File: config.mk
export PLATFORM = ihp-sg13g2
export DESIGN_NAME = dot_product_ctrl
export DESIGN_NICKNAME = d
export VERILOG_FILES = /design/src/rtl/dot_product_pkg.sv /design/src/rtl/dot_product_mac.sv /design/src/rtl/dot_product_ctrl.sv
export SDC_FILE = /design/constraint.sdc
export NUM_CORES = 2
export LEC_CHECK = 0
export ABC_AREA = 0
export ABC_CLOCK_PERIOD_IN_PS = 7700
export BUFFER_PORTS_ARGS = -buffer_cell sg13g2_buf_4
export CAP_MARGIN = 20
export CORE_MARGIN = 20
export CORE_UTILIZATION = 62
export CTS_CLUSTER_DIAMETER = 80
export DETAILED_ROUTE_END_ITERATION = 7
export PLACE_DENSITY = 0.88
export SYNTH_ARGS = -nofsm -noshare
export SYNTH_HDL_FRONTEND = slang
export SYNTH_SLANG_ARGS = --single-unit
export TNS_END_PERCENT = 20
File: constraint.sdc
create_clock -name clk -period 7.7 [get_ports clk]
set_input_delay 0.77 -clock clk [delete_from_list [all_inputs] [get_ports clk]]
set_output_delay 0.77 -clock clk [all_outputs]
set_load 0.005 [all_outputs]
File: src/rtl/dot_product_pkg.sv
// dot_product_pkg: shared FSM states, default widths and accumulator sizing for the dot-product engine
package dot_product_pkg;
  localparam int DEF_DATA_WIDTH = 32;
  localparam int DEF_ADDR_WIDTH = 5;
  typedef enum logic [1:0] {IDLE, READ, DRAIN, DONE} state_e;
  function automatic int acc_width(input int dw, input int aw);
    return 2 * dw + aw + 1;
  endfunction
endpackage

File: src/rtl/dot_product_mac.sv
// dot_mac: registered signed multiply-accumulate
// Ports: clk, rst_n (sync, active-low), clear (zero acc, wins over en),
//        en (add a*b), a/b (signed operands), acc (running sum)
module dot_mac
  import dot_product_pkg::*;
#(
  parameter int DATA_WIDTH = DEF_DATA_WIDTH,
  parameter int ACC_WIDTH  = acc_width(DEF_DATA_WIDTH, DEF_ADDR_WIDTH)
) (
  input  logic                  clk,
  input  logic                  rst_n,
  input  logic                  clear,
  input  logic                  en,
  input  logic [DATA_WIDTH-1:0] a,
  input  logic [DATA_WIDTH-1:0] b,
  output logic [ACC_WIDTH-1:0]  acc
);
  logic signed [2*DATA_WIDTH-1:0] prod;
  logic [ACC_WIDTH-1:0] acc_d, acc_q;
  always_comb begin
    prod  = $signed(a) * $signed(b);
    acc_d = clear ? '0
          : en ? acc_q + {{(ACC_WIDTH-2*DATA_WIDTH){prod[2*DATA_WIDTH-1]}}, prod}
          : acc_q;
  end
  always_ff @(posedge clk) begin
    if (!rst_n) acc_q <= '0;
    else acc_q <= acc_d;
  end
  assign acc = acc_q;
endmodule

File: src/rtl/dot_product_ctrl.sv
// dot_product_ctrl: sequences paired A/B memory reads and returns their signed dot product
// Ports: clk, rst_n (sync, active-low); start/base_addr/vec_len request;
//        busy; mem_rd_en/mem_rd_addr shared read port, mem_a_data/mem_b_data one cycle later;
//        result/result_valid/result_ready output handshake
module dot_product_ctrl
  import dot_product_pkg::*;
#(
  parameter int DATA_WIDTH = DEF_DATA_WIDTH,
  parameter int ADDR_WIDTH = DEF_ADDR_WIDTH,
  parameter int ACC_WIDTH  = acc_width(DATA_WIDTH, ADDR_WIDTH)
) (
  input  logic                  clk,
  input  logic                  rst_n,
  input  logic                  start,
  input  logic [ADDR_WIDTH-1:0] base_addr,
  input  logic [ADDR_WIDTH:0]   vec_len,
  output logic                  busy,
  output logic                  mem_rd_en,
  output logic [ADDR_WIDTH-1:0] mem_rd_addr,
  input  logic [DATA_WIDTH-1:0] mem_a_data,
  input  logic [DATA_WIDTH-1:0] mem_b_data,
  output logic [ACC_WIDTH-1:0]  result,
  input  logic                  result_ready,
  output logic                  result_valid
);
  state_e state_q, state_d;
  logic [ADDR_WIDTH:0] len_q, len_d, k_q, k_d;
  logic [ADDR_WIDTH-1:0] addr_q, addr_d;
  logic rd_en_q, rd_en_d, valid_q, valid_d, data_vld_q, clear, last;
  always_comb begin
    state_d = state_q;
    len_d   = len_q;
    k_d     = k_q;
    addr_d  = addr_q;
    rd_en_d = 1'b0;
    valid_d = valid_q;
    clear   = 1'b0;
    last    = k_q == len_q - 1'b1;
    case (state_q)
      IDLE: if (start) begin
        clear   = 1'b1;
        len_d   = vec_len;
        k_d     = '0;
        addr_d  = base_addr;
        rd_en_d = vec_len != '0;
        valid_d = vec_len == '0;
        state_d = vec_len == '0 ? DONE : READ;
      end
      READ: begin
        rd_en_d = !last;
        addr_d  = last ? addr_q : addr_q + 1'b1;
        k_d     = last ? k_q : k_q + 1'b1;
        state_d = last ? DRAIN : READ;
      end
      // the last read's data is summed on this edge, so the accumulator is final next cycle
      DRAIN: begin
        valid_d = 1'b1;
        state_d = DONE;
      end
      DONE: if (result_ready) begin
        valid_d = 1'b0;
        state_d = IDLE;
      end
    endcase
  end
  always_ff @(posedge clk) begin
    if (!rst_n) begin
      state_q    <= IDLE;
      len_q      <= '0;
      k_q        <= '0;
      addr_q     <= '0;
      rd_en_q    <= 1'b0;
      valid_q    <= 1'b0;
      data_vld_q <= 1'b0;
    end else begin
      state_q    <= state_d;
      len_q      <= len_d;
      k_q        <= k_d;
      addr_q     <= addr_d;
      rd_en_q    <= rd_en_d;
      valid_q    <= valid_d;
      data_vld_q <= rd_en_q;
    end
  end
  assign busy         = state_q != IDLE;
  assign mem_rd_en    = rd_en_q;
  assign mem_rd_addr  = addr_q;
  assign result_valid = valid_q;
  // the accumulator doubles as the result register: it is frozen from DRAIN until the next start
  dot_mac #(.DATA_WIDTH(DATA_WIDTH), .ACC_WIDTH(ACC_WIDTH)) u_mac (
    .clk  (clk),
    .rst_n(rst_n),
    .clear(clear),
    .en   (data_vld_q),
    .a    (mem_a_data),
    .b    (mem_b_data),
    .acc  (result)
  );
endmodule

==> results.toml <==
[synth]
synth.distinct_cells = 41
netlist_area_um2 = 119000
synth-main-ff-cell = "dfrbpq_1"
syn_avg_cell_area_um2 = 10.6
yosys_warnings = 1
synthCells = 11200
ys_ff_latch = 92
yosysSeqAreaShare_pct = 3.80

[floorplanning]
start_util_pct = 62.5
die_h_um = 478
core-area_um2 = 190000
dieArea_um2 = 228000
io_pins = 157
chipWidth_um = 478
rows = 115
tapCellCount = 0

[grt]
grt_max_degree = 17
grt_pass1_vias = 86800
grt-ovfl-total = 0
track_usage_pct = 22.1
antenna_found_initial = 0
grt_pass1_wl_um = 611000

[placed_design]
portBuffers = 156
finalWeightedCongestion = 0.554
dpl.hpwl_um = 320000

[finish]
synthToLayoutAreaGrowth_pct = 23.1
finalNetCount = 14500
layout_commonest_cell = "buf_1"
drive_gt1_share_pct = 9.05
antenna_cells = 0
final_cell_mix = "buf_1, nand2_1, xnor2_1"
fillerInstances = 6323

[worst_setup_path]
critPathArrivalTime_ns = 9.97
critPathMaxStageDelay_ns = 0.33
cpMostUsedCell = "o21ai_1"
crit_family = "compound AO/OA/AOI/OAI gates"
worstPathBufferInverterCount = 14
end_kind = "register"
rr_startpoint = "u_mac.acc[0]"
critPathKind = "in -> reg"
cp.required_ns = 7.84
cp-startpoint = "mem_b_data[2]"
cpMaxStageDelayCell = "xnor2_1"
crit_path_max_fanout = 8
cp-start-kind = "input port"

[clock_network]
hold_buffers = 0
tritoncts = "built"
root_buffer = "buf_16"
clk_pin_slew_ns = 0.03
cts_max_path_buffers = 2
cts_buffers = 17
cts.sinks = 92
clk_latency_ns = 0.29
cts_max_level = 4

[detailed_routing]
drc = 511
via_per_inst = 7.94
routed-via-count = 114000
drtIter0Drc = 20700
ant_nets = 0
detail_route.wl_per_cell_um = 35.3
totalWireLength_um = 508000
drt-pass1-iter-count = 8

[sta]
worst_slew_pin_slew_ns = 0.511
fin_worst_hold_slack_ns = 0.293
period_needed_ns = 9.83
hold_viol_final = 0
layout_setup_ws_ns = -2.13
slew_violations = 0
timing.final.crit_share_pct = 128
relSlewSlack_pct = 79.6
skew_ns = 0.0475
drv_fanout = 1
rsz0062_at_grt = "yes"
max_freq_mhz = 102
setup_violations = 27

[worst_hold_path]
hold_path_class = "reg -> reg"
holdCritStartpoint = "mem_rd_en"

[status]
violations = "design-rule violations, max-fanout violations, negative setup slack"
outcome = "finished with violations"

[job]
drv_cap = 0
-- metal layers --
| layer | track usage (%) | wire, um | vias to the layer above |
|---|---|---|---|
| Metal4 | 12.5 | 170000 | 4025 |
| Metal3 | 25.8 | 149000 | 19400 |
| Metal5 | 0.0458 | 18300 | - |
| Metal2 | 54.1 | 171000 | 47800 |
| Metal1 | - | - | 43000 |
-- registers in the layout (all words and copies together) (netlist names) --
name	flops
data_vld_q	1
k_q	6
u_mac.acc	70
mem_rd_en	1
result_valid	1
len_q	6
state_q	2
mem_rd_addr	5
-- synth_stat cells, types with 92 or more instances --
cell         n  area (um2)
nand4_1    268        2920
nand2b_1   226        2050
a21oi_1    687        6230
dfrbpq_1    92        4510
buf_8      160        3770
inv_1      283        1540
buf_4      183        2660
nand2_1   1799       13100
nor2_1     729        5290
buf_2      251        2280
xor2_1     573        8320
nand3_1    258        2340
o21ai_1   1020        9250
buf_1      892        6470
a221oi_1   134        1950
nor3_1     176        1600
or2_1      301        2730
a21o_1     289        3670
xnor2_1   1654       24000
a22oi_1    301        3270
and2_1     303        2750
nor2b_1    158        1430
and3_1      96        1220
-- cell type report --
type                    count  area (um2)  area share (%)
tie cells                  92         668           0.457
clock inverters             4        21.8          0.0149
flip-flops and latches     92        4510            3.08
repair buffers           4575       40500            27.7
multi-input cells        9313       98100            67.1
inverters                 286        1570            1.07
clock buffers              17         771           0.528
-- worst paths after layout --
path / endpoint / slack (ns) / depth (start not counted)
worst min-delay path: data_vld_q / 0.29 / 1
worst min register to register: data_vld_q / 0.29 / 1
worst max register to register: u_mac.acc[62] / -0.15 / 56
worst max-delay path: u_mac.acc[62] / -2.13 / 61
-- cell families (layout without fill, tap and decap cells) --
group / Yosys count / count (layout) / synth area share (%)
simple gates: 4561 / 4561 / 32.5
flops: 92 / 92 / 3.80
mux: 79 / 79 / 1.21
compound gates: 2446 / 2446 / 20.7
xor+xnor: 2227 / 2227 / 27.2
other cells: 1 / 92 / 0.00611
buf+inv: 1783 / 4882 / 14.5
-- repair_timing --
item,4_1_cts,5_1_grt
endpoints found under the setup margin,13,21
resized for setup,88,441
setup buffers,188,425
pin swaps,167,632
-- metrics by stage --
| stage | instances | instance area, um2 | worst slack [ns] | utilization [%] | TNS (ns) |
|---|---|---|---|---|---|
| floorplan | 11300 | 119000 | 0.164 | - | 0 |
| CTS | 14000 | 141000 | -0.478 | 74.0 | -4.25 |
| detailed placement | 13800 | 138000 | -1.24 | 72.6 | -12.56 |
| finish | 14400 | 146000 | -2.13 | 76.9 | -30.28 |
| global route | 14400 | 146000 | -2.10 | 76.9 | -29.32 |
| global placement | 13800 | 138000 | -0.609 | 72.6 | -4.53 |
Power is left out: the tool's default activity adds up to more than one toggle a clock period on the data nets, which glitch-free logic cannot reach.
